`config.mk`:
```
export PLATFORM = ihp-sg13g2
export DESIGN_NAME = step_counter_flat
export DESIGN_NICKNAME = d
export VERILOG_FILES = /design/src/rtl/step_counter_pkg.sv /design/src/rtl/step_counter_if.sv /design/src/rtl/step_counter_nxt.sv /design/src/rtl/step_counter.sv /design/src/flat_wrapper.sv
export SDC_FILE = /design/constraint.sdc
export NUM_CORES = 1
export LEC_CHECK = 0
export BUFFER_PORTS_ARGS = -buffer_cell sg13g2_buf_2
export CAP_MARGIN = 40
export CORE_ASPECT_RATIO = 1.4
export CORE_MARGIN = 25
export CORE_UTILIZATION = 62
export DETAILED_ROUTE_END_ITERATION = 7
export PLACE_DENSITY = 0.82
export SLEW_MARGIN = 15
export SYNTH_ARGS = -nofsm -noshare
export SYNTH_HDL_FRONTEND = slang
export SYNTH_SLANG_ARGS = --single-unit
```
`constraint.sdc`:
```
create_clock -name clk -period 3.19 [get_ports clk]
set_input_delay 0.1595 -clock clk [delete_from_list [all_inputs] [get_ports clk]]
set_output_delay 0.1595 -clock clk [all_outputs]
set_load 0.01 [all_outputs]
```
`src/rtl/step_counter_pkg.sv`:
```
// Shared encodings for the step counter: counting modes and run/halt states.
package step_counter_pkg;

   typedef enum logic [1:0] {
      MODE_WRAP     = 2'b00,
      MODE_SAT      = 2'b01,
      MODE_ONESHOT  = 2'b10,
      MODE_WRAP_ALT = 2'b11
   } mode_e;

   typedef enum logic {
      ST_RUN  = 1'b0,
      ST_HALT = 1'b1
   } state_e;

   // The spare encoding behaves exactly like wrap.
   function automatic logic mode_is_wrap(input mode_e m);
      return (m == MODE_WRAP) || (m == MODE_WRAP_ALT);
   endfunction

   function automatic logic mode_is_sat(input mode_e m);
      return (m == MODE_SAT);
   endfunction

   function automatic logic mode_is_oneshot(input mode_e m);
      return (m == MODE_ONESHOT);
   endfunction

endpackage

```
`src/rtl/step_counter_if.sv`:
```
// Control/status bundle of the step counter; master drives controls, slave is the counter.
interface step_counter_if #(
   parameter int DATAWIDTH = 8,
   parameter int STEPWIDTH = 4
) ();

   logic                 clr;
   logic                 load;
   logic [DATAWIDTH-1:0] ld_val;
   logic                 en;
   logic                 dir;
   logic [STEPWIDTH-1:0] step;
   logic [DATAWIDTH-1:0] limit;
   logic [1:0]           mode;
   logic [DATAWIDTH-1:0] d;
   logic                 tc;
   logic                 ovf;
   logic                 halted;

   modport master (
      output clr, load, ld_val, en, dir, step, limit, mode,
      input  d, tc, ovf, halted
   );

   modport slave (
      input  clr, load, ld_val, en, dir, step, limit, mode,
      output d, tc, ovf, halted
   );

endinterface

```
`src/rtl/step_counter_nxt.sv`:
```
// Combinational generalised incrementer: next count for one step, bound hit and wrap flags.
// Zero latency; no handshake, result is valid whenever the inputs are.
module step_counter_nxt
   import step_counter_pkg::*;
#(
   parameter int DATAWIDTH = 8,
   parameter int STEPWIDTH = 4
) (
   input  logic [DATAWIDTH-1:0] d,
   input  logic [STEPWIDTH-1:0] step,
   input  logic                 dir,
   input  logic [DATAWIDTH-1:0] limit,
   input  mode_e                mode,
   output logic [DATAWIDTH-1:0] nxt,
   output logic                 hit,
   output logic                 wrap
);

   localparam int XW = DATAWIDTH + 1;

   logic [XW-1:0]        d_x;
   logic [XW-1:0]        s_x;
   logic [XW-1:0]        l_x;
   logic [XW-1:0]        sum;
   logic [XW-1:0]        up_rem;
   logic [XW-1:0]        dn_rem;
   logic [DATAWIDTH-1:0] diff;
   logic                 at_bound;

   always_comb begin
      d_x      = {1'b0, d};
      s_x      = XW'(step);
      l_x      = {1'b0, limit};
      sum      = d_x + s_x;
      up_rem   = sum - l_x - XW'(1);
      dn_rem   = s_x - d_x - XW'(1);
      diff     = d - DATAWIDTH'(step);
      at_bound = dir ? (d == '0) : (d == limit);

      nxt  = d;
      hit  = 1'b0;
      wrap = 1'b0;

      // A zero step, or saturate resting on its bound, is a no-op: tc marks arrival only.
      if (step == '0) begin
         nxt = d;
      end else if (mode_is_sat(mode) && at_bound) begin
         nxt = d;
      end else if (!dir) begin
         if (sum < l_x) begin
            nxt = sum[DATAWIDTH-1:0];
         end else if (sum == l_x) begin
            nxt = limit;
            hit = 1'b1;
         end else begin
            hit = 1'b1;
            if (mode_is_wrap(mode)) begin
               wrap = 1'b1;
               nxt  = (up_rem > l_x) ? '0 : up_rem[DATAWIDTH-1:0];
            end else begin
               nxt = limit;
            end
         end
      end else begin
         if (d_x > s_x) begin
            nxt = diff;
         end else if (d_x == s_x) begin
            nxt = '0;
            hit = 1'b1;
         end else begin
            hit = 1'b1;
            if (mode_is_wrap(mode)) begin
               wrap = 1'b1;
               nxt  = (dn_rem > l_x) ? '0 : (limit - dn_rem[DATAWIDTH-1:0]);
            end else begin
               nxt = '0;
            end
         end
      end
   end

endmodule

```
`src/rtl/step_counter.sv`:
```
// Registered step counter: clr > load > en priority, one-cycle latency to d/tc/ovf/halted.
// No backpressure; an en while halted is dropped until the next load or clr.
module step_counter
   import step_counter_pkg::*;
#(
   parameter int DATAWIDTH = 8,
   parameter int STEPWIDTH = 4
) (
   input  logic          clk,
   input  logic          rst,
   step_counter_if.slave bus
);

   logic [DATAWIDTH-1:0] d_q;
   logic [DATAWIDTH-1:0] d_n;
   logic                 tc_q;
   logic                 tc_n;
   logic                 ovf_q;
   logic                 ovf_n;
   state_e               state_q;
   state_e               state_n;

   mode_e                mode;
   logic [DATAWIDTH-1:0] ld_clip;
   logic [DATAWIDTH-1:0] step_nxt;
   logic                 step_hit;
   logic                 step_wrap;

   assign mode    = mode_e'(bus.mode);
   assign ld_clip = (bus.ld_val > bus.limit) ? bus.limit : bus.ld_val;

   step_counter_nxt #(
      .DATAWIDTH (DATAWIDTH),
      .STEPWIDTH (STEPWIDTH)
   ) u_nxt (
      .d     (d_q),
      .step  (bus.step),
      .dir   (bus.dir),
      .limit (bus.limit),
      .mode  (mode),
      .nxt   (step_nxt),
      .hit   (step_hit),
      .wrap  (step_wrap)
   );

   always_ff @(posedge clk or posedge rst) begin
      if (rst) begin
         d_q     <= '0;
         tc_q    <= 1'b0;
         ovf_q   <= 1'b0;
         state_q <= ST_RUN;
      end else begin
         d_q     <= d_n;
         tc_q    <= tc_n;
         ovf_q   <= ovf_n;
         state_q <= state_n;
      end
   end

   always_comb begin
      d_n     = d_q;
      tc_n    = 1'b0;
      ovf_n   = ovf_q;
      state_n = state_q;

      if (bus.clr) begin
         d_n     = '0;
         ovf_n   = 1'b0;
         state_n = ST_RUN;
      end else if (bus.load) begin
         d_n     = ld_clip;
         state_n = ST_RUN;
      end else if (bus.en && (state_q == ST_RUN)) begin
         d_n   = step_nxt;
         tc_n  = step_hit;
         ovf_n = ovf_q | step_wrap;
         if (mode_is_oneshot(mode) && step_hit) begin
            state_n = ST_HALT;
         end
      end
   end

   assign bus.d      = d_q;
   assign bus.tc     = tc_q;
   assign bus.ovf    = ovf_q;
   assign bus.halted = (state_q == ST_HALT);

endmodule
```
`src/flat_wrapper.sv`:
```
// flat-port wrapper written by rule: the top's interface ports become plain ports
module step_counter_flat import step_counter_pkg::*;
#(
   parameter int DATAWIDTH = 8,
   parameter int STEPWIDTH = 4
)
  (clk, rst, bus_clr, bus_load, bus_ld_val, bus_en, bus_dir, bus_step, bus_limit, bus_mode, bus_d, bus_tc, bus_ovf, bus_halted);
  step_counter_if #(.DATAWIDTH(DATAWIDTH), .STEPWIDTH(STEPWIDTH)) bus_i ();
  input  logic clk;
  input  logic rst;
  input wire logic [$bits(bus_i.clr)-1:0] bus_clr;
  input wire logic [$bits(bus_i.load)-1:0] bus_load;
  input wire logic [$bits(bus_i.ld_val)-1:0] bus_ld_val;
  input wire logic [$bits(bus_i.en)-1:0] bus_en;
  input wire logic [$bits(bus_i.dir)-1:0] bus_dir;
  input wire logic [$bits(bus_i.step)-1:0] bus_step;
  input wire logic [$bits(bus_i.limit)-1:0] bus_limit;
  input wire logic [$bits(bus_i.mode)-1:0] bus_mode;
  output wire logic [$bits(bus_i.d)-1:0] bus_d;
  output wire logic [$bits(bus_i.tc)-1:0] bus_tc;
  output wire logic [$bits(bus_i.ovf)-1:0] bus_ovf;
  output wire logic [$bits(bus_i.halted)-1:0] bus_halted;
  assign bus_i.clr = bus_clr;
  assign bus_i.load = bus_load;
  assign bus_i.ld_val = bus_ld_val;
  assign bus_i.en = bus_en;
  assign bus_i.dir = bus_dir;
  assign bus_i.step = bus_step;
  assign bus_i.limit = bus_limit;
  assign bus_i.mode = bus_mode;
  assign bus_d = bus_i.d;
  assign bus_tc = bus_i.tc;
  assign bus_ovf = bus_i.ovf;
  assign bus_halted = bus_i.halted;
  step_counter #(.DATAWIDTH(DATAWIDTH), .STEPWIDTH(STEPWIDTH)) u_core (.clk(clk), .rst(rst), .bus(bus_i));
endmodule
```
==> flow_metrics.tcl, run 1 <==
set metrics [dict create \
    hp-start "bus_clr" \
    numCtsBuffers 3 \
    synthDistinctLibCells 37 \
    cts_htree_levels 1 \
    fp.dieW_um 135 \
    final_antenna_net_count 0 \
    slew_headroom_pct 84.8 \
    syn2layout_area_growth_pct 4.36 \
    cp_data_arrival_time_ps 2980 \
    synth_nets 633 \
    die_y_um 170 \
    synth_comb_area_leader "simple AND/OR/NAND/NOR gates" \
    synth-seq-cells 11 \
    totalWireLength_mm 17.3 \
    wl_per_cell_um 26.8 \
    grt_antenna_before_repair 0 \
    dr.pass1.iters 4 \
    cts_tree "built" \
    drive_above_1_share_pct 8.05 \
    dieArea_um2 22900 \
    avgSynthCellArea_um2 10.5 \
    clock_skew_ps 7.64 \
    cts_resized 0 \
    power_density_nw_per_um2 146 \
    root_buffer "buf_4" \
    ys_seq_area_share_pct 8.52 \
    multiInputGateArea_um2 5150 \
    drc 0 \
    yosysTopAreaCell "o21ai_1" \
    r2r-start "u_core.bus.d[1]" \
    grt_start_max_net_pins 9 \
    nNetsFinal 675 \
    well_tap_count 0 \
    finalHoldViolCount 0 \
    clock_sinks 11 \
    outcome "completed" \
    vdd_drop_max_v 0.00198 \
    clockBufferDepth 2 \
    seqCellArea_um2 539 \
    track_usage_pct 10.0 \
    finalSetupViolCount 0 \
    drv_fanout 0 \
    yosys.area_share.simple_pct 39.8 \
    core_um2 9900 \
    rsz0062_at_grt "false" \
    synth.area.mux_share_pct 2.01 \
    synth_xor_area_share_pct 10.8 \
    io_pins 39 \
    critPathLaunchType "flop" \
    final.fill_count 556 \
    grt_pass1_vias 4091 \
    p_leak_uw 0.232 \
    hpwlAfterDp_mm 14.8 \
    yosys-top-cells-area "o21ai_1 (11%), nor2_1 (8.6%), dfrbpq_1 (8.5%)" \
    synth_ff_type "dfrbpq_1" \
    start_util_pct 63.9 \
    hold_slack_ps 127 \
    synth_commonest_cells "o21ai_1 (77), nor2_1 (75), nand2_1 (61)" \
    antennaDiodeCount 0 \
    clock_latency_ps 180 \
    cp-end-kind "flop" \
    synth_compound_area_share_pct 28.9 \
    setup_tns_ps 0 \
    drt_iter0_markers 681 \
    worst_slew_pin_slew_ps 382 \
    cp.required_ps 3230 \
    startpoint "u_core.bus.d[1]" \
    hp-class "in -> reg" \
    gp_congestion 0.625 \
    setup_slack_ps 252 \
    timing.fmax_ghz 0.340 \
    crit_fanout 8 \
    syn_inst 605 \
    slew_violations 0 \
    port_buffers 38 \
    clk_pin_slew_worst_paths_ps 50 \
    min_period_over_period_pct 92.1 \
    grt-ovfl-total 0 \
    synth_top_area_share_pct 11.0 \
    synth_area_um2 6320 \
    pre_cts_ws_ps 287 \
    crit_type "reg -> reg" \
    avgViaCountPerCell 7.47 \
    placementRows 31 \
    grt_first_pass_wirelength_mm 26.3 \
    vias 4828 \
    post-route-util_pct 66.7 \
    maxCapViolCount 0 \
    post-route-min-period_ps 2940 \
    yosys_warnings 1 \
    yosysMostFrequentCell "o21ai_1" \
]
==> power breakdown <==
part / switching, µW / internal, µW
logic: 436 / 246
clock network: 33.5 / 35.6
registers: 11.4 / 204
==> logic make-up after synthesis <==
family	after synthesis
mux	7
simple gates	283
compound gates	179
xor+xnor	47
flops	11
buf+inv	78
==> registers in the layout (all words and copies together) (netlist names) <==
name,count
u_core.bus.ovf,1
u_core.bus.d,8
u_core.bus.tc,1
u_core.bus.halted,1
==> final timing paths <==
check	to	slack, ps	depth (start not counted)
worst min register to register	u_core.bus.ovf	290	2
max in group asynchronous	u_core.bus.ovf	2630	3
worst min-delay path	u_core.bus.ovf	130	2
worst max-delay path	u_core.bus.d[5]	250	16
min in group asynchronous	u_core.bus.d[0]	300	2
worst max register to register	u_core.bus.d[5]	250	16
==> metrics by stage <==
step | cells | area [µm²] | power (µW)
floorplan | 605 | 6330 | 725
global placement | 637 | 6510 | 859
detailed placement | 637 | 6510 | 877
CTS | 641 | 6560 | 946
global route | 646 | 6600 | 1030
finish | 646 | 6600 | 967
==> cells in the final DEF, fill, tap and decap left out, drive strengths merged <==
| cell | instances |
|---|---|
| o21ai | 77 |
| xnor2 | 30 |
| and2 | 17 |
| a21o | 12 |
| nand2b | 12 |
| buf | 92 |
| and3 | 5 |
| and4 | 6 |
| nor2b | 12 |
| or4 | 7 |
| nand4 | 7 |
| or3 | 4 |
| xor2 | 17 |
| nor4 | 17 |
| inv | 27 |
| nand2 | 64 |
| or2 | 11 |
| a21oi | 53 |
| nor2 | 76 |
| nand3b | 5 |
| a22oi | 14 |
| nand3 | 26 |
| nor3 | 14 |
| a221oi | 23 |
| mux2 | 7 |
| dfrbpq | 11 |
==> repair_timing <==
action / in CTS / in global routing
hold buffers: 0 / 0
endpoints found under the setup margin: 0 / 8
setup buffers: 0 / 5
==> metal layers <==
layer | vias up | routed length (µm) | GRT usage (%)
Metal3 | 421 | 6050 | 12.0
Metal4 | 4 | 3150 | 2.33
Metal1 | 2221 | - | -
Metal2 | 2182 | 8130 | 27.9
Metal5 | - | 6 | 0
==> critical path, cell delays in order (launching register included) <==
cell,delay [ps]
dfrbpq_1,260
buf_1,180
nor2_1,140
nor4_2,260
o21ai_1,120
buf_2,130
buf_1,90
xnor2_1,160
a21oi_1,100
o21ai_1,210
a21oi_1,250
buf_1,200
nor4_1,70
o21ai_1,130
nand3b_1,260
nand2_2,150
a21oi_1,90
==> layout make-up <==
cell class,count,share of cell area (%)
Multi-Input combinational cell,516,78.1
Timing Repair Buffer,89,10.9
Sequential cell,11,8.16
Inverter,26,2.14
Clock buffer,3,0.660
Clock inverter,1,0.0825
No activity file was read; power rests on OpenSTA's default activity.
==> inputs of run 2 (changes only) <==
--- a/config.mk
+++ b/config.mk
@@ -15,4 +15,5 @@
 export SLEW_MARGIN = 15
 export SYNTH_ARGS = -nofsm -noshare
 export SYNTH_HDL_FRONTEND = slang
+export SYNTH_HIERARCHICAL = 1
 export SYNTH_SLANG_ARGS = --single-unit
==> flow_metrics.tcl, run 2 <==
set metrics [dict create \
    antennaDiodeCount 0 \
    worst_slew_pin_slew_ps 767 \
    synth_top_area_share_pct 9.55 \
    io_pins 39 \
    port_buffers 38 \
    yosysMostFrequentCell "o21ai_1" \
    cts_hold_buf 0 \
    clk_pin_slew_worst_paths_ps 50 \
    largest_reg_flops 8 \
    grt_first_pass_wirelength_mm 27.2 \
    clockBufferDepth 2 \
    drt_iter0_markers 702 \
    synth_ff_type "dfrbpq_1" \
    core_um2 9900 \
    final_antenna_net_count 0 \
    cpMostUsedCell "buf_1" \
    syn_inst 588 \
    avgViaCountPerCell 7.38 \
    vias 4883 \
    post-route-util_pct 68.7 \
    final_cell_mix "buf_1 (81), o21ai_1 (66), nand2_1 (62), nor2_1 (54), a21oi_1 (46)" \
    cts_tree "built" \
    grt_pass1_vias 4254 \
    hold_slack_ps 124 \
    path_cells "nand3_1, a221oi_1, buf_2, buf_1, xnor2_1, buf_1, or2_1, o21ai_1, buf_1, and2_1, nor4_2, buf_1, mux2_1, and3_1, o21ai_1, nand3_1, a221oi_1, mux2_1, nand2_1, nand4_1" \
    cp-end-kind "flop" \
    clock_latency_ps 170 \
    cp_num_buf_inv 5 \
    dieArea_um2 22800 \
    well_tap_count 0 \
    place_area_um2 6530 \
    ys_seq_area_share_pct 8.59 \
    clock_skew_ps 1.32 \
    drv_fanout 0 \
    synth_commonest_cells "o21ai_1 (66), nand2_1 (62), nor2_1 (55)" \
    drive_above_1_share_pct 8.01 \
    slew_headroom_pct 69.4 \
    crit_type "reg -> reg" \
    synthDistinctLibCells 33 \
    yosys_warnings 5 \
    wl_per_cell_um 26.5 \
    slowest_stage "a221oi_1" \
    finalHoldViolCount 0 \
    root_buffer "buf_4" \
    r2r_cells 20 \
    die_y_um 169 \
    grt_antenna_before_repair 0 \
    crit_fanout 6 \
    maxCapViolCount 0 \
    timing.fmax_ghz 0.322 \
    grt-ovfl-total 0 \
    synth_area_um2 6270 \
    synth_nets 616 \
    p_leak_uw 0.219 \
    gp_congestion 0.554 \
    hpwlAfterDp_mm 14.2 \
    layout_commonest_cell "buf_1" \
    post-route-min-period_ps 3110 \
    ff2ff_setup_slack_ps 80 \
    dr.pass1.iters 5 \
    clock_sinks 11 \
    vdd_drop_max_v 0.00329 \
    wirelength_metal2_mm 8.40 \
    min_path_cells 2 \
    yosys-top-cells-area "o21ai_1 (9.5%), dfrbpq_1 (8.6%), nand2_1 (7.2%)" \
    path_depth 20 \
    fp.dieW_um 135 \
    nNetsFinal 691 \
    synth-seq-cells 11 \
    yosysTopAreaCell "o21ai_1" \
    drc 0 \
    cts_htree_levels 1 \
    placementRows 31 \
    critPathLaunchType "flop" \
    cp_data_arrival_time_ps 3160 \
    finalSetupViolCount 0 \
    hp-class "in -> reg" \
    track_usage_pct 10.1 \
    start_util_pct 63.3 \
    grt_start_max_net_pins 9 \
    slew_violations 0 \
    avgSynthCellArea_um2 10.7 \
    numCtsBuffers 3 \
    metal4WireLength_mm 3.14 \
    setup_tns_ps 0 \
    min_period_over_period_pct 97.4 \
    cp.required_ps 3240 \
    crit_family "simple AND/OR/NAND/NOR gates" \
    totalWireLength_mm 17.6 \
    wl_metal3_mm 5.96 \
    syn2layout_area_growth_pct 8.51 \
    cp_slowest_stage_delay_ps 240 \
    final_area_um2 6800 \
    power_density_nw_per_um2 152 \
    outcome "completed" \
]
run 2: where the power goes:
group / internal, µW / switching, µW
Clock: 35.6 / 33.1
Combinational: 291 / 460
Sequential: 204 / 10.3
Total: 530 / 504
run 2: layout make-up:
type	instances	area (µm²)
Clock inverter	1	5.44
Fill cell	557	3100
Clock buffer	3	43.5
Timing Repair Buffer	123	974
Inverter	25	136
Sequential cell	11	541
Multi-Input combinational cell	499	5100
run 2: metrics by stage:
step | power, µW | setup WS, ps | instances
after floorplan | 739 | 454 | 588
after global placement | 882 | 221 | 631
after detailed placement | 903 | -70.5 | 631
after CTS | 973 | 10.2 | 636
after global routing | 1110 | -114 | 662
final | 1030 | 82.8 | 662
run 2: worst paths after layout:
kind                                         to       startpoint
worst max-delay path            u_core/bus.d[4]  u_core/bus.d[0]
worst min-delay path            u_core/bus.d[7]          bus_clr
worst max register to register  u_core/bus.d[4]  u_core/bus.d[0]
worst min register to register   u_core/bus.ovf   u_core/bus.ovf
max in group asynchronous       u_core/bus.d[5]              rst
min in group asynchronous       u_core/bus.d[7]              rst
run 2: layer usage:
metal | vias up | track usage, % | part of all wire [%]
Metal3 | 456 | 11.8 | 34
Metal4 | 10 | 1.57 | 18
Metal1 | 2256 | - | -
Metal5 | - | 0 | 0.32
Metal2 | 2161 | 29.2 | 48
run 2: cells by family (layout without fill, tap and decap cells):
logic type      count (synthesis)  count (layout)  synth area share (%)
simple gates                  275             275                  39.3
flops                          11              11                  8.59
xor+xnor                       43              43                  9.95
mux                            16              16                  4.63
compound gates                165             165                  27.3
buf+inv                        78             152                  10.3
run 2: repair_timing:
action | CTS | global route
endpoints found under the setup margin | 3 | 8
endpoints found under the hold margin | 0 | 0
resized for setup | 0 | 4
pin swaps | 1 | 15
setup buffers | 1 | 26
==> inputs of run 3 (changes only) <==
--- a/config.mk
+++ b/config.mk
@@ -12,6 +12,8 @@
 export CORE_UTILIZATION = 62
 export DETAILED_ROUTE_END_ITERATION = 7
 export PLACE_DENSITY = 0.82
+export RECOVER_POWER = 100
+export SKIP_LAST_GASP = 1
 export SLEW_MARGIN = 15
 export SYNTH_ARGS = -nofsm -noshare
 export SYNTH_HDL_FRONTEND = slang
==> flow_metrics.tcl, run 3 (same netlist as run 2, synthesis figures left out) <==
set metrics [dict create \
    final_cell_mix "buf_1 (93), o21ai_1 (66), nand2_1 (62), nor2_1 (54), a21oi_1 (46)" \
    slew_headroom_pct 69.8 \
    port_buffers 38 \
    cp_data_arrival_time_ps 3110 \
    clockPowerShare_pct 6.6 \
    drive_above_1_share_pct 6.19 \
    worst_slew_pin_slew_ps 757 \
    clock_sinks 11 \
    largest_reg_flops 8 \
    clockBufferDepth 2 \
    cp-end-kind "flop" \
    drv_fanout 0 \
    numCtsBuffers 3 \
    gp_congestion 0.554 \
    cts_htree_levels 1 \
    sw_frac_of_total_pct 48.8 \
    dieArea_um2 22800 \
    grt_start_max_net_pins 9 \
    hp-class "in -> reg" \
    grt_first_pass_wirelength_mm 27.2 \
    grt_antenna_before_repair 0 \
    p_int_uw 528 \
    drc 0 \
    dr.pass1.iters 5 \
    p_leak_uw 0.218 \
    min_period_over_period_pct 96.7 \
    well_tap_count 0 \
    track_usage_pct 10.1 \
    die_y_um 169 \
    hpwlAfterDp_mm 14.2 \
    antennaDiodeCount 0 \
    final_antenna_net_count 0 \
    crit_type "reg -> reg" \
    cp.required_ps 3220 \
    critPathLaunchType "flop" \
    nNetsFinal 691 \
    slew_violations 0 \
    totalWireLength_mm 17.5 \
    finalHoldViolCount 0 \
    outcome "completed" \
    vdd_drop_max_v 0.00330 \
    cts_tree "built" \
    grt_pass1_vias 4254 \
    timing.fmax_ghz 0.324 \
    fp.dieW_um 135 \
    crit_fanout 6 \
    p_sw_uw 503 \
    combPwrFrac_pct 72.6 \
    power_density_nw_per_um2 152 \
    place_area_um2 6530 \
    drt_iter0_markers 660 \
    power_frac_seq_pct 20.8 \
    layout_commonest_cell "buf_1" \
    root_buffer "buf_4" \
    post-route-min-period_ps 3080 \
    hold_slack_ps 125 \
    maxCapViolCount 0 \
    grt-ovfl-total 0 \
    core_um2 9900 \
    clock_latency_ps 170 \
    syn2layout_area_growth_pct 8.16 \
    clock_skew_ps 0.660 \
    io_pins 39 \
    final_area_um2 6780 \
    placementRows 31 \
    wl_per_cell_um 26.5 \
    finalSetupViolCount 0 \
    avgViaCountPerCell 7.42 \
    vias 4910 \
    start_util_pct 63.3 \
    clk_pin_slew_worst_paths_ps 50 \
]
[run 3: cell types whose count changed in the layout (fill, tap and decap cells not counted)]
cell | previous run | this run
buf_2 | 41 | 29
buf_1 | 81 | 93
[run 3: timing repair]
action,4_1_cts,5_1_grt
gates resized for setup,0,4
hold buffers,0,0
endpoints found under the setup margin,3,8
pin swaps,1,15
setup buffers,1,26
[run 3: layout make-up]
cell class	instances	area, µm²
Inverter	25	136
Clock inverter	1	5.44
Sequential cell	11	541
Timing Repair Buffer	123	953
Clock buffer	3	43.5
Fill cell	564	3120
Multi-Input combinational cell	499	5100
[run 3: final timing paths]
kind / cells after the start / from / to / slack [ps]
max in group asynchronous: 3 / rst / u_core/bus.d[0] / 2620
worst max register to register: 21 / u_core/bus.d[0] / u_core/bus.d[0] / 110
min in group asynchronous: 2 / rst / u_core/bus.d[7] / 290
worst min register to register: 2 / u_core/bus.ovf / u_core/bus.ovf / 290
worst max-delay path: 21 / u_core/bus.d[0] / u_core/bus.d[0] / 110
worst min-delay path: 2 / bus_clr / u_core/bus.d[7] / 130
[run 3: critical path: stages, from the launching register on]
cell,delay [ps]
dfrbpq_1,230
nand3_1,150
a221oi_1,160
buf_2,130
buf_1,80
xnor2_1,190
buf_1,140
or2_1,100
o21ai_1,140
buf_1,110
and2_1,90
nor4_2,220
buf_1,150
mux2_1,180
nor3_1,110
o21ai_1,130
nand3_1,100
buf_1,130
o21ai_1,90
mux2_1,130
nand2_1,50
nand4_1,130
[run 3: metrics by stage]
stage | total power, µW | setup slack (ps) | utilization, % | TNS, ps | instances
3_3_place_gp | 882 | 221 | 66.0 | 0 | 631
5_1_grt | 1110 | -112 | 68.5 | -613 | 662
4_1_cts | 973 | 10.2 | 66.6 | 0 | 636
3_5_place_dp | 903 | -70.5 | 66.0 | -78.5 | 631
6_report | 1030 | 107 | 68.5 | 0 | 662
2_1_floorplan | 739 | 454 | - | 0 | 588
[run 3: power by group through the flow]
stage / clock network [µW] / logic (µW) / registers, µW
final: 68.1 / 749 / 214
after global routing: 73.8 / 821 / 215
after CTS: 68.1 / 692 / 213
after detailed placement: 0 / 687 / 216
after global placement: 0 / 667 / 215
after floorplan: 0 / 525 / 214
[run 3: layer usage]
| layer | vias to the layer above | global-route usage [%] | wire length, µm |
|---|---|---|---|
| Metal5 | - | 0 | 65 |
| Metal2 | 2173 | 29.2 | 8300 |
| Metal1 | 2256 | - | - |
| Metal4 | 10 | 1.57 | 3210 |
| Metal3 | 471 | 11.8 | 5960 |
